### config.mk
export PLATFORM = asap7
export DESIGN_NAME = uart_tx_arbiter
export DESIGN_NICKNAME = d
export VERILOG_FILES = /design/src/rtl/uart_tx_arbiter.sv
export SDC_FILE = /design/constraint.sdc
export NUM_CORES = 1
export LEC_CHECK = 0
export BUFFER_PORTS_ARGS = -buffer_cell BUFx2_ASAP7_75t_R
export CAP_MARGIN = 5
export CORE_UTILIZATION = 46
export CORNER = BC
export CTS_CLUSTER_SIZE = 8
export DETAILED_ROUTE_END_ITERATION = 16
export PLACE_DENSITY = 0.76
export SLEW_MARGIN = 40
export SYNTH_ARGS = -nofsm -noshare
export SYNTH_HDL_FRONTEND = slang
export SYNTH_SLANG_ARGS = --single-unit
### constraint.sdc
# times in ps, capacitances in fF
create_clock -name clk -period 230 [get_ports clk]
set_clock_uncertainty 20 [all_clocks]
set_input_delay 11.5 -clock clk [delete_from_list [all_inputs] [get_ports clk]]
set_output_delay 11.5 -clock clk [all_outputs]
set_load 2 [all_outputs]
### src/rtl/uart_tx_arbiter.sv
// Round-robin arbiter sharing one uart_tx serializer among NUM_REQ byte producers.
// Optional watchdog abort compiled in with `define UART_ARB_TIMEOUT_EN.
module uart_tx_arbiter #(
    parameter int NUM_REQ        = 4,
    parameter int IDX_W          = 2,
    parameter int TIMEOUT_CYCLES = 4096
) (
    input  logic                 clk,
    input  logic                 rst_n,
    input  logic [NUM_REQ-1:0]   req,
    input  logic [NUM_REQ*8-1:0] req_data,
    output logic [NUM_REQ-1:0]   gnt,
    output logic [NUM_REQ-1:0]   done,
    output logic                 tx_start,
    output logic [7:0]           tx_data,
    input  logic                 tx_busy,
    output logic                 active,
    output logic [IDX_W-1:0]     owner,
    output logic                 err
);

    if (NUM_REQ < 2 || NUM_REQ > 16) begin : g_bad_num_req
        $error("uart_tx_arbiter: NUM_REQ must be 2..16");
    end
    if ((2 ** IDX_W) < NUM_REQ) begin : g_bad_idx_w
        $error("uart_tx_arbiter: IDX_W too narrow for NUM_REQ");
    end
    if (TIMEOUT_CYCLES < 2) begin : g_bad_timeout
        $error("uart_tx_arbiter: TIMEOUT_CYCLES must be >= 2");
    end

    typedef enum logic [1:0] {
        IDLE,
        ISSUE,
        WAIT_BUSY,
        WAIT_DONE
    } state_e;

    state_e               state_q, state_d;
    logic [IDX_W-1:0]     rr_q, rr_d;
    logic [IDX_W-1:0]     owner_q, owner_d;
    logic [7:0]           tx_data_q, tx_data_d;
    logic                 tx_start_q, tx_start_d;
    logic                 active_q, active_d;
    logic [NUM_REQ-1:0]   gnt_q, gnt_d;
    logic [NUM_REQ-1:0]   done_q, done_d;
    logic                 err_q, err_d;

    logic                 found;
    logic [IDX_W-1:0]     win;
    logic [IDX_W-1:0]     next_ptr;

`ifdef UART_ARB_TIMEOUT_EN
    localparam int CNT_W = $clog2(TIMEOUT_CYCLES);
    logic [CNT_W-1:0] cnt_q, cnt_d;
`endif

    // Rotating search: first pass covers rr_q..top, second pass wraps to 0..rr_q-1.
    always_comb begin
        // NOTE: every combinational output gets a default first so no latch is inferred.
        found = 1'b0;
        win   = '0;
        for (int i = 0; i < NUM_REQ; i++) begin
            if (!found && req[i] && (IDX_W'(i) >= rr_q)) begin
                found = 1'b1;
                win   = IDX_W'(i);
            end
        end
        for (int i = 0; i < NUM_REQ; i++) begin
            if (!found && req[i]) begin
                found = 1'b1;
                win   = IDX_W'(i);
            end
        end
    end

    assign next_ptr = (owner_q == IDX_W'(NUM_REQ - 1)) ? '0 : owner_q + IDX_W'(1);

    always_comb begin
        // NOTE: combinational logic uses blocking assignments; only the flop block uses <=.
        state_d    = state_q;
        rr_d       = rr_q;
        owner_d    = owner_q;
        tx_data_d  = tx_data_q;
        active_d   = active_q;
        tx_start_d = 1'b0;
        gnt_d      = '0;
        done_d     = '0;
        err_d      = 1'b0;
`ifdef UART_ARB_TIMEOUT_EN
        cnt_d      = cnt_q;
`endif
        unique case (state_q)
            IDLE: begin
                if (!tx_busy && found) begin
                    tx_data_d  = req_data[8*win +: 8];
                    owner_d    = win;
                    tx_start_d = 1'b1;
                    active_d   = 1'b1;
                    state_d    = ISSUE;
                    for (int i = 0; i < NUM_REQ; i++) begin
                        gnt_d[i] = (win == IDX_W'(i));
                    end
`ifdef UART_ARB_TIMEOUT_EN
                    cnt_d = '0;
`endif
                end
            end
            ISSUE: begin
                state_d = WAIT_BUSY;
            end
            WAIT_BUSY: begin
                if (tx_busy) begin
                    state_d = WAIT_DONE;
                end
            end
            WAIT_DONE: begin
                if (!tx_busy) begin
                    active_d = 1'b0;
                    rr_d     = next_ptr;
                    state_d  = IDLE;
                    for (int i = 0; i < NUM_REQ; i++) begin
                        done_d[i] = (owner_q == IDX_W'(i));
                    end
                end
            end
            default: state_d = IDLE;
        endcase
`ifdef UART_ARB_TIMEOUT_EN
        // The watchdog overrides a frame end landing on the same edge.
        if (state_q == WAIT_BUSY || state_q == WAIT_DONE) begin
            if (cnt_q == CNT_W'(TIMEOUT_CYCLES - 1)) begin
                err_d    = 1'b1;
                active_d = 1'b0;
                done_d   = '0;
                rr_d     = next_ptr;
                state_d  = IDLE;
            end else begin
                cnt_d = cnt_q + CNT_W'(1);
            end
        end
`endif
    end

    always_ff @(posedge clk) begin
        // NOTE: sequential state is updated with non-blocking assignments only.
        if (!rst_n) begin
            state_q    <= IDLE;
            rr_q       <= '0;
            owner_q    <= '0;
            tx_data_q  <= '0;
            tx_start_q <= 1'b0;
            active_q   <= 1'b0;
            gnt_q      <= '0;
            done_q     <= '0;
            err_q      <= 1'b0;
`ifdef UART_ARB_TIMEOUT_EN
            cnt_q      <= '0;
`endif
        end else begin
            state_q    <= state_d;
            rr_q       <= rr_d;
            owner_q    <= owner_d;
            tx_data_q  <= tx_data_d;
            tx_start_q <= tx_start_d;
            active_q   <= active_d;
            gnt_q      <= gnt_d;
            done_q     <= done_d;
            err_q      <= err_d;
`ifdef UART_ARB_TIMEOUT_EN
            cnt_q      <= cnt_d;
`endif
        end
    end

    assign gnt      = gnt_q;
    assign done     = done_q;
    assign tx_start = tx_start_q;
    assign tx_data  = tx_data_q;
    assign active   = active_q;
    assign owner    = owner_q;
    assign err      = err_q;

endmodule

==> results.md, run 1 <==
- The run finished with clean final reports.
- The number of cells on the worst hold path is 4.
- Derived from the worst setup path, the maximum achievable clock frequency is 4503 MHz.
- The critical path arrival is 231 ps.
- Prior to clock tree synthesis, the placed netlist has a worst setup slack of 21.81 ps.
- For this block, the routed nets add up to 458 um of wire.
- The number of clock sinks is 24.
- Counting cells, the worst reg-to-reg path comes to 7.
- The initial utilization of the core area, before any placement, comes to 0.4801.
- The top cell types in the final layout, fill and taps aside, are BUFx2_ASAP7_75t_R, INVx1_ASAP7_75t_R, DFFHQNx1_ASAP7_75t_R.
- The first-pass GRT wire length is 722 um.
- The share of total power dissipated in the clock network is 0.206.
- The power density normalized to cell area is 13470 mW/mm^2.
- Of the total power, registers draw 0.480.
- The total of fill cells in the finished design is 201.
- In the global route stage, overall resource usage came out at 0.08098.
- Detailed placement finished with a half-perimeter wire length of 333.8 um.
- In this run the power spent charging and discharging nets is 106.1 uW.
- The floorplan has 23 rows.
- Synthesis instantiated 30 different standard cells from the library.
- The x dimension of the die is 8.453 um.
- The final route contains 1796 vias.
- IR analysis of the VDD net gives a maximum drop of 4.121 mV.
- The post-synthesis cell count is 154.
- The number of hold violations in the final report is 0.
- The final period utilization is 0.9656.
- The startpoint identified for the worst hold timing path is req_data[22].
- The static power due to leakage is 16.43 nW.
- The worst flop-to-flop path startpoint is rr_q[1].
- The total area inside the core boundary comes to 39.91 sq um.
- Across all register-to-register paths, the minimum setup slack is 8 ps.
- The latest clock arrival within the worst-skew pair is 36 ps.
- The worst path needs 222.1 ps of the cycle, external delays included.
- The DRC violation count after routing is 0.
- The mean area per synthesized cell is 0.1244 sq um.
- The number of nets handed over by synthesis was 193.
- The critical path is of the flop to flop type.
- Entering global routing, the biggest net connects 18 pins.
- The number of max-capacitance violations reported is 0.
- The cell area after synthesis is 19.16 sq um.
- The final routed wire length divided by cell count is 1.542 um.
- Internal power comes to 265.1 uW.
- The total negative setup slack is 0 ps.
- Post-CTS timing repair inserted 0 buffers for setup.
- The overall die area is 71.45 sq um.
- CTS built an H-tree with a depth of 1.
- The endpoint identified for the worst register-to-register timing path is tx_data[4].
- In the final layout, the share of cells above drive strength 1 is 0.5817.
- The final count of pins violating max slew was 0.
- The clock-pin transition on the worst setup and hold timing paths is 30 ps.
- The congestion estimate from routability-driven global placement came to 0.5066.
- The total grt overflow is 0.
- The synthesis-to-finish area growth is 43.84%.
- In this run, synthesis produced a sequential element count of 24.
- The commonest non-fill, non-tap cell in the layout is BUFx2_ASAP7_75t_R.
- In the final design database the tool counted 291 nets.
- Of the total power, the share spent switching nets is 0.2859.
- The total setup violations reported at the end of the flow is 0.
- The slew at the pin closest to its max-slew limit is 59.37 ps.
- Along the worst path, the maximum fanout reaches 14.
- The number of routed nets with antenna violations is 0.
- The combinational fraction of design power is 0.314.
- The tree is rooted in a BUFx2_ASAP7_75t_R.
- The number of buffer cells added on primary ports is 58.
- From bottom edge to top edge, the die measures 8.453 um.
- The clock tree from TritonCTS is built.
- The post-layout worst setup margin is 7.919 ps.
- The path with the worst hold slack has its endpoint at tx_data[6].
- The clock buffer count from CTS is 3.
- The count of placed standard cells including taps is 252.
- The number of detailed-routing iterations run before antenna repair is 3.
- Setup repair after global routing left no endpoint under its margin.
- For this run, the number of Yosys warnings is 1.
- In this run the tightest slew margin relative to its limit is 0.8145.
- The capturing element type of the critical path is a flop.
- The post-route cell area is 27.56 sq um.
- The class of the tightest hold or removal check is input pin to flop.
- STA classifies the critical path startpoint as a flop.
- The initial detailed-routing violation count is 33.
- The number of non-filler instances in the completed layout is 297.
- The number of buffers on the longest clock path is 2.
- The critical path starts at rr_q[1].
- The antenna diode count is 0.
- The data required time at the worst endpoint is 239 ps.
- The I/O pin count is 60.
- After detailed routing, the number of vias per cell comes to 6.047.
- The share of the Yosys chip area taken by registers is 0.3653.
- The number of global-route vias before repair is 1713.
- The instance area at placement is 24.23 sq um.
-- metal layers --
metal	track usage	wire, um	share of wire	vias to the layer above
M5	0.03277	30	0.066	0
M3	0.1612	216	0.47	139
M7	0	0	0	-
M4	0.03121	54	0.12	37
M2	0.1706	156	0.34	886
M6	0	0	0	0
M1	-	-	-	734
-- worst max path at each step --
stage | to | cells past startpoint
after floorplan | tx_data[1] | 6
after CTS | tx_data[4] | 7
after global routing | tx_data[4] | 7
final | tx_data[4] | 7
after global placement | tx_data[4] | 6
after detailed placement | tx_data[4] | 6
-- state kept, by name, summed over array words and instances (netlist names) --
register  flops
active        1
done          4
gnt           4
owner         2
rr_q          2
state_q       2
tx_data       8
tx_start      1
-- per-stage QoR --
step	total power, mW	hold slack (ps)	util
2_1_floorplan	0.2547	-8.954	-
4_1_cts	0.3708	0.08371	0.6887
6_report	0.3712	0.1211	0.6905
5_1_grt	0.3797	0.4716	0.6905
3_3_place_gp	0.2821	8.619	0.6072
3_5_place_dp	0.2836	9.237	0.6072
-- power by group through the flow --
stage	sequential (mW)	clock, mW	combinational [mW]
after floorplan	0.184	0	0.0710
after global placement	0.184	0	0.0980
after detailed placement	0.184	0	0.0992
after CTS	0.178	0.0766	0.116
after global routing	0.179	0.0793	0.122
final	0.178	0.0763	0.117
-- synthesized netlist by cell type, drive strengths merged --
library cell / count / area (sq um)
AND4: 5 / 0.5249
OR2: 4 / 0.3791
AOI221: 1 / 0.2041
AO221: 8 / 1.268
AND2: 4 / 0.3499
OR4: 1 / 0.1021
BUF: 10 / 0.9040
OR3: 2 / 0.1750
OAI22: 2 / 0.2916
NAND2: 6 / 0.5832
OA211: 19 / 2.216
NOR2: 1 / 0.08748
INV: 29 / 1.312
OAI21: 5 / 0.5832
DFFHQN: 24 / 6.998
AO21: 17 / 1.487
NOR3: 2 / 0.3208
AND3: 10 / 0.8748
AOI211: 1 / 0.1750
TIELO: 1 / 0.04374
AOI21: 1 / 0.1166
XNOR2: 1 / 0.1604
-- layout make-up --
type                       instances  area [sq um]  area share
multi-input combinational         90         9.900      0.3593
clock buffer                       4        0.3353     0.01217
inverter                          29         1.312     0.04762
timing repair buffer             103         7.625      0.2767
tie                                1       0.04374    0.001587
sequential                        24         6.998      0.2540
tap                               46         1.341     0.04868
-- kinds of logic (layout without fill, tap and decap cells) --
family | count (synthesis) | in the layout | share of synthesized area
buffers and inverters | 39 | 136 | 0.1157
XOR/XNOR | 1 | 1 | 0.008371
AO/OA/AOI/OAI | 54 | 54 | 0.3311
flip-flops | 24 | 24 | 0.3653
other | 1 | 1 | 0.002283
AND/OR/NAND/NOR | 35 | 35 | 0.1773
-- worst max-delay path, cell delays in order (launching register included) --
cell and delay (ps):
DFFHQNx1_ASAP7_75t_R 54, INVx1_ASAP7_75t_R 19, AOI211x1_ASAP7_75t_R 14, OAI21x1_ASAP7_75t_R 29
BUFx6f_ASAP7_75t_R 23, AO21x1_ASAP7_75t_R 17, AO221x2_ASAP7_75t_R 23, BUFx2_ASAP7_75t_R 13
-- what timing repair did --
| action | 4_1_cts | 5_1_grt |
|---|---|---|
| endpoints found under the hold margin | 20 | 1 |
| gates resized for setup | 0 | 0 |
| hold buffers | 40 | 1 |
Power figures use the tool's default switching activity.
==> run 2: changes to the inputs <==
- PLACE_DENSITY: 0.76 -> 0.87
- SLEW_MARGIN: 40 -> not set
==> results.md, run 2 (synthesized netlist as in run 1, its figures left out) <==
- The run finished with clean final reports.
- The first detailed-routing pass ran for 3 iterations.
- The data required time at the worst endpoint is 239 ps.
- The clock passes through at most 2 buffers.
- The static power due to leakage is 16.97 nW.
- After detailed routing, the average wire length per cell comes to 1.523 um.
- The remaining max-slew budget at the tightest pin is 0.8316.
- Clock-pin slew was measured on the worst setup and hold paths at 31 ps.
- Of all nets on the critical path, the largest fanout is 12.
- The x dimension of the die is 8.453 um.
- The synthesis-to-finish area growth is 46.73%.
- CTS built an H-tree with a depth of 1.
- Dividing the detail-routed via count by the number of cells gives 6.155.
- The flip-flop count of the largest register, all copies and words added is 8.
- The buffers inserted during post-CTS setup optimization is 0.
- STA classifies the critical path startpoint as a flop.
- The final count of pins violating max slew came to 0.
- Setup repair after global routing left no endpoint under its margin.
- The row count is 23.
- Across the run, the number of max-cap violations was 0.
- The congestion estimate from routability-driven global placement came to 0.5155.
- The worst supply voltage drop on vdd is 4.996 mV.
- The worst path needs 212.5 ps of the cycle, external delays included.
- The slew at the pin closest to its max-slew limit is 53.89 ps.
- The final layout net count is 298.
- The final wirelength is 463 um.
- The antenna diode count is 0.
- The wire-length estimate of the detail-placed layout is 330.4 um.
- The first global-routing pass estimated 779 um of wire.
- The number of buffer cells added on primary ports is 58.
- The number of hold violations in the final report is 0.
- The overall die area is 71.45 sq um.
- The class of the tightest hold or removal check is input pin to flop.
- For the worst setup path, the data arrival time is 221 ps.
- During I/O placement, the number of pins put on the boundary was 60.
- Clock tree synthesis inserted a total of 3 buffers.
- In the post-route analysis, the smallest setup slack over all paths is 17.53 ps.
- The maximum number of pins on one net before global-route repair is 18.
- The wire length on M4 is 60 um.
- The number of global-route vias before repair is 1771.
- The core area is 39.91 sq um.
- The ratio of cells with drive above 1 in the final layout is 0.5930.
- The wire length the detailed router placed on M2 is 160 um.
- The capturing element type of the critical path is a flop.
- In the layout the commonest cells are BUFx2_ASAP7_75t_R, INVx1_ASAP7_75t_R, DFFHQNx1_ASAP7_75t_R.
- The initial detailed-routing violation count is 43.
- The initial utilization of the core area, before any placement, comes to 0.4801.
- The power density normalized to cell area is 13330 mW/mm^2.
- The total negative setup slack is 0 ps.
- The commonest non-fill, non-tap cell in the layout is BUFx2_ASAP7_75t_R.
- In the finished design, the share of the clock period the worst path needs comes to 0.9238.
- The total setup violations reported at the end of the flow is 0.
- The DRC violation count after routing is 0.
- The number of clock sinks is 24.
- The total grt overflow is 0.
- The clock reaches the later pin of the worst-skew pair after 37 ps.
- The detailed-route via count is 1871.
- The total global routing track utilization is 0.08512.
- In this run the remaining antenna-violating nets after routing total 0.
- The quantity of gates resized following cts is 0.
- The routed wire length on M3 is 219 um.
- For this run, the top clock speed supported by timing is 4707 MHz.
- The critical setup path kind is flop to flop.
- TritonCTS built the clock tree.
- The die span in y is 8.453 um.
- The buffer cell driving the clock tree root is BUFx2_ASAP7_75t_R.
- The worst slack at placement is 33.14 ps.
- The number of hold-repair buffers added at the cts stage is 45.
## run 2: report_power, final
group | internal, mW | switching [mW] | total (mW) | leakage, nW
Clock | 0.0283 | 0.0476 | 0.0759 | 0.217
Combinational | 0.0681 | 0.0535 | 0.122 | 12.8
Sequential | 0.172 | 0.00569 | 0.177 | 3.92
Total | 0.268 | 0.107 | 0.375 | 17.0
## run 2: worst paths after layout
kind / start / end / slack, ps / depth (start not counted)
worst min register to register: active / active / 17 / 1
worst max-delay path: rr_q[1] / tx_data[1] / 18 / 7
worst max register to register: rr_q[1] / tx_data[1] / 18 / 7
worst min-delay path: req[1] / gnt[0] / 1 / 4
## run 2: critical path, cell delays in order, from the launching register on
cell	delay, ps
DFFHQNx1_ASAP7_75t_R	51
INVx1_ASAP7_75t_R	18
AOI211x1_ASAP7_75t_R	14
OAI21x1_ASAP7_75t_R	27
BUFx6f_ASAP7_75t_R	22
AO21x1_ASAP7_75t_R	15
AO221x2_ASAP7_75t_R	23
BUFx2_ASAP7_75t_R	13
## run 2: routing by layer
metal / part of all wire / global-route usage
M2: 0.35 / 0.1645
M3: 0.47 / 0.1751
M4: 0.13 / 0.03962
M5: 0.048 / 0.03718
M6: 0 / 0
M7: 0 / 0
## run 2: area by class of cell
class                      instances  area (sq um)
multi-input combinational         90         9.900
sequential                        24         6.998
tie                                1       0.04374
tap                               46         1.341
fill                             182         11.80
timing repair buffer             110         8.179
inverter                          29         1.312
clock buffer                       4        0.3353
## run 2: metrics by stage
stage	instances	hold WS [ps]	instance area [sq um]	utilization	power, mW
6_report	304	1.292	28.11	0.7044	0.3748
5_1_grt	304	1.523	28.11	0.7044	0.3835
4_1_cts	304	0.2897	28.11	0.7044	0.3737
3_5_place_dp	255	8.998	24.49	0.6138	0.2847
3_3_place_gp	255	8.926	24.49	0.6138	0.2840
2_1_floorplan	154	-8.954	19.16	-	0.2547
==> run 3: changes to the inputs <==
- CORE_UTILIZATION: 46 -> 49
- PLACE_DENSITY: 0.87 -> 0.91
- SETUP_SLACK_MARGIN: not set -> 20.0
- SKIP_CTS_REPAIR_TIMING: not set -> 1
==> results.md, run 3 (synthesized netlist as in run 1, its figures left out) <==
- The clock buffer count from CTS is 3.
- In this run the worst path has a maximum fanout of 15.
- The core area is 36.89 sq um.
- The x dimension of the die is 8.252 um.
- The initial detailed-routing violation count is 35.
- The synthesis-to-finish area growth is 45.97%.
- CTS saw 24 sinks.
- The first-pass GRT wire length is 672 um.
- The internal power of the cells totals 256.8 uW.
- The power density normalized to cell area is 13200 mW/mm^2.
- The final RePlAce weighted congestion is 0.4797.
- Clock tree synthesis selected as its root buffer the cell BUFx2_ASAP7_75t_R.
- The total grt overflow is 0.
- The switching share of power is 0.3043.
- The worst slack at placement is 24.31 ps.
- The tightest min-delay check is of the input pin to flop type.
- The final count of pins violating max slew was 0.
- The final routed wire length divided by cell count is 1.795 um.
- The total power of the final layout is 369.1 uW.
- STA puts the critical path data arrival time at 214 ps.
- The worst setup path is captured at a flop.
- Timing would allow up to 4880 MHz.
- The sequential cell fraction of total power is 0.483.
- The library cell used most frequently in the layout, excluding fill and tap cells, is BUFx2_ASAP7_75t_R.
- The detail route stage leaves a number of antenna-violating nets equal to 0.
- The number of global-route vias before repair was 1549.
- Of the total power, the clock network draws 0.195.
- The register with the most flip-flops in the layout has 8 of them.
- The post-detailed-route via-to-cell ratio is 6.444.
- The I/O pin count is 60.
- The post-route cell area is 27.96 sq um.
- The detailed-route via count is 1946.
- The flow ran to the end, and the final reports show no timing, DRC or antenna violations.
- The worst pin sits at a relative slew slack of 0.8311.
- The number of hold violations in the final report is 0.
- The count of buffers added on input and output ports is 58.
- IR analysis of the VDD net gives a maximum drop of 4.159 mV.
- The post-layout worst setup margin is 25.09 ps.
- The total setup violations reported at the end of the flow is 0.
- Measured on the finished design, the core utilization comes to 0.7581.
- CTS built an H-tree with a depth of 1.
- The slew at the pin closest to its max-slew limit is 54.04 ps.
- The latest clock arrival within the worst-skew pair is 38 ps.
- The number of max-capacitance violations reported is 0.
- The data required time at the worst endpoint is 239 ps.
- The combinational fraction of design power is 0.322.
- The routed design has 542 um of wire.
- The die span in y is 8.252 um.
- Entering global routing, the biggest net connects 19 pins.
- The clock-pin transition on the worst setup and hold timing paths is 32 ps.
- Including well taps, the total number of placed cells is 250.
- The final layout net count is 298.
- In this run the register-to-register setup slack is 25 ps.
- The floorplan step defined a die boundary enclosing 68.10 sq um.
- In the layout the commonest cells are BUFx2_ASAP7_75t_R, INVx1_ASAP7_75t_R, DFFHQNx1_ASAP7_75t_R.
- For this run, the detailed router's first-pass iteration total came to 2.
- Setup repair after global routing left no endpoint under its margin.
- The total negative setup slack is 0 ps.
- The initial core utilization is 0.5194.
- The antenna diode count is 0.
- For this run, design rule violations remaining after detail routing come to 0.
- In the final layout, the share of cells above drive strength 1 is 0.5969.
- The critical setup path kind is flop to flop.
- The clock tree from TritonCTS is built.
- The clock passes through at most 2 buffers.
- The number of non-filler instances in the completed layout is 302.
- The static power due to leakage is 16.89 nW.
- The final period utilization is 0.8909.
- The HPWL reported at the end of detailed placement is 340.4 um.
- The instance area at placement is 24.12 sq um.
- For this design the total switching power over the nets is 112.3 uW.
- The floorplan has 22 rows.
- The total global routing track utilization is 0.07744.
- Final hold analysis gives a worst-case slack of 2.492 ps.
- STA classifies the critical path startpoint as a flop.
- The time the final worst path needs with I/O delays and setup is 204.9 ps.
==> run 3: cell count changes in the layout (fill, tap and decap cells not counted) <==
cell and change:
BUFx6f_ASAP7_75t_R -1, BUFx3_ASAP7_75t_R +1, BUFx4f_ASAP7_75t_R -1, DFFHQNx2_ASAP7_75t_R +1, DFFHQNx1_ASAP7_75t_R -1, INVx3_ASAP7_75t_R +1
==> run 3: layout make-up <==
class,instances,area (sq um)
Inverter,29,1.312
Fill cell,179,8.923
Timing Repair Buffer,110,8.121
Multi-Input combinational cell,90,9.900
Sequential cell,24,7.013
Clock buffer,3,0.2187
Clock inverter,1,0.07290
Tap cell,44,1.283
Tie cell,1,0.04374
==> run 3: path summary, 6_finish.rpt <==
kind,to,cells past startpoint,startpoint
setup / recovery,tx_data[4],6,rr_q[0]
hold / removal,gnt[3],5,req[1]
setup reg to reg,tx_data[4],6,rr_q[0]
hold reg to reg,active,1,active
==> run 3: power groups by stage <==
stage,Combinational [mW],Clock (mW),Sequential (mW)
floorplan,0.0710,0,0.184
CTS,0.0987,0.0705,0.178
detailed placement,0.0985,0,0.184
global route,0.123,0.0747,0.179
global placement,0.0976,0,0.184
finish,0.119,0.0721,0.178
==> run 3: per-layer routing <==
layer | vias to the layer above | wire length (um) | track usage
M3 | 171 | 266 | 0.1369
M1 | 748 | - | -
M7 | - | 0 | 0
M6 | 0 | 0 | 0
M5 | 0 | 43 | 0.04897
M2 | 987 | 167 | 0.1676
M4 | 40 | 65 | 0.03010
==> run 3: critical path, stage by stage, from the launching register on <==
cell                  delay (ps)
DFFHQNx2_ASAP7_75t_R          51
AND2x2_ASAP7_75t_R            19
AOI211x1_ASAP7_75t_R          11
OAI21x1_ASAP7_75t_R           22
BUFx3_ASAP7_75t_R             29
AO21x1_ASAP7_75t_R            19
AO221x2_ASAP7_75t_R           24
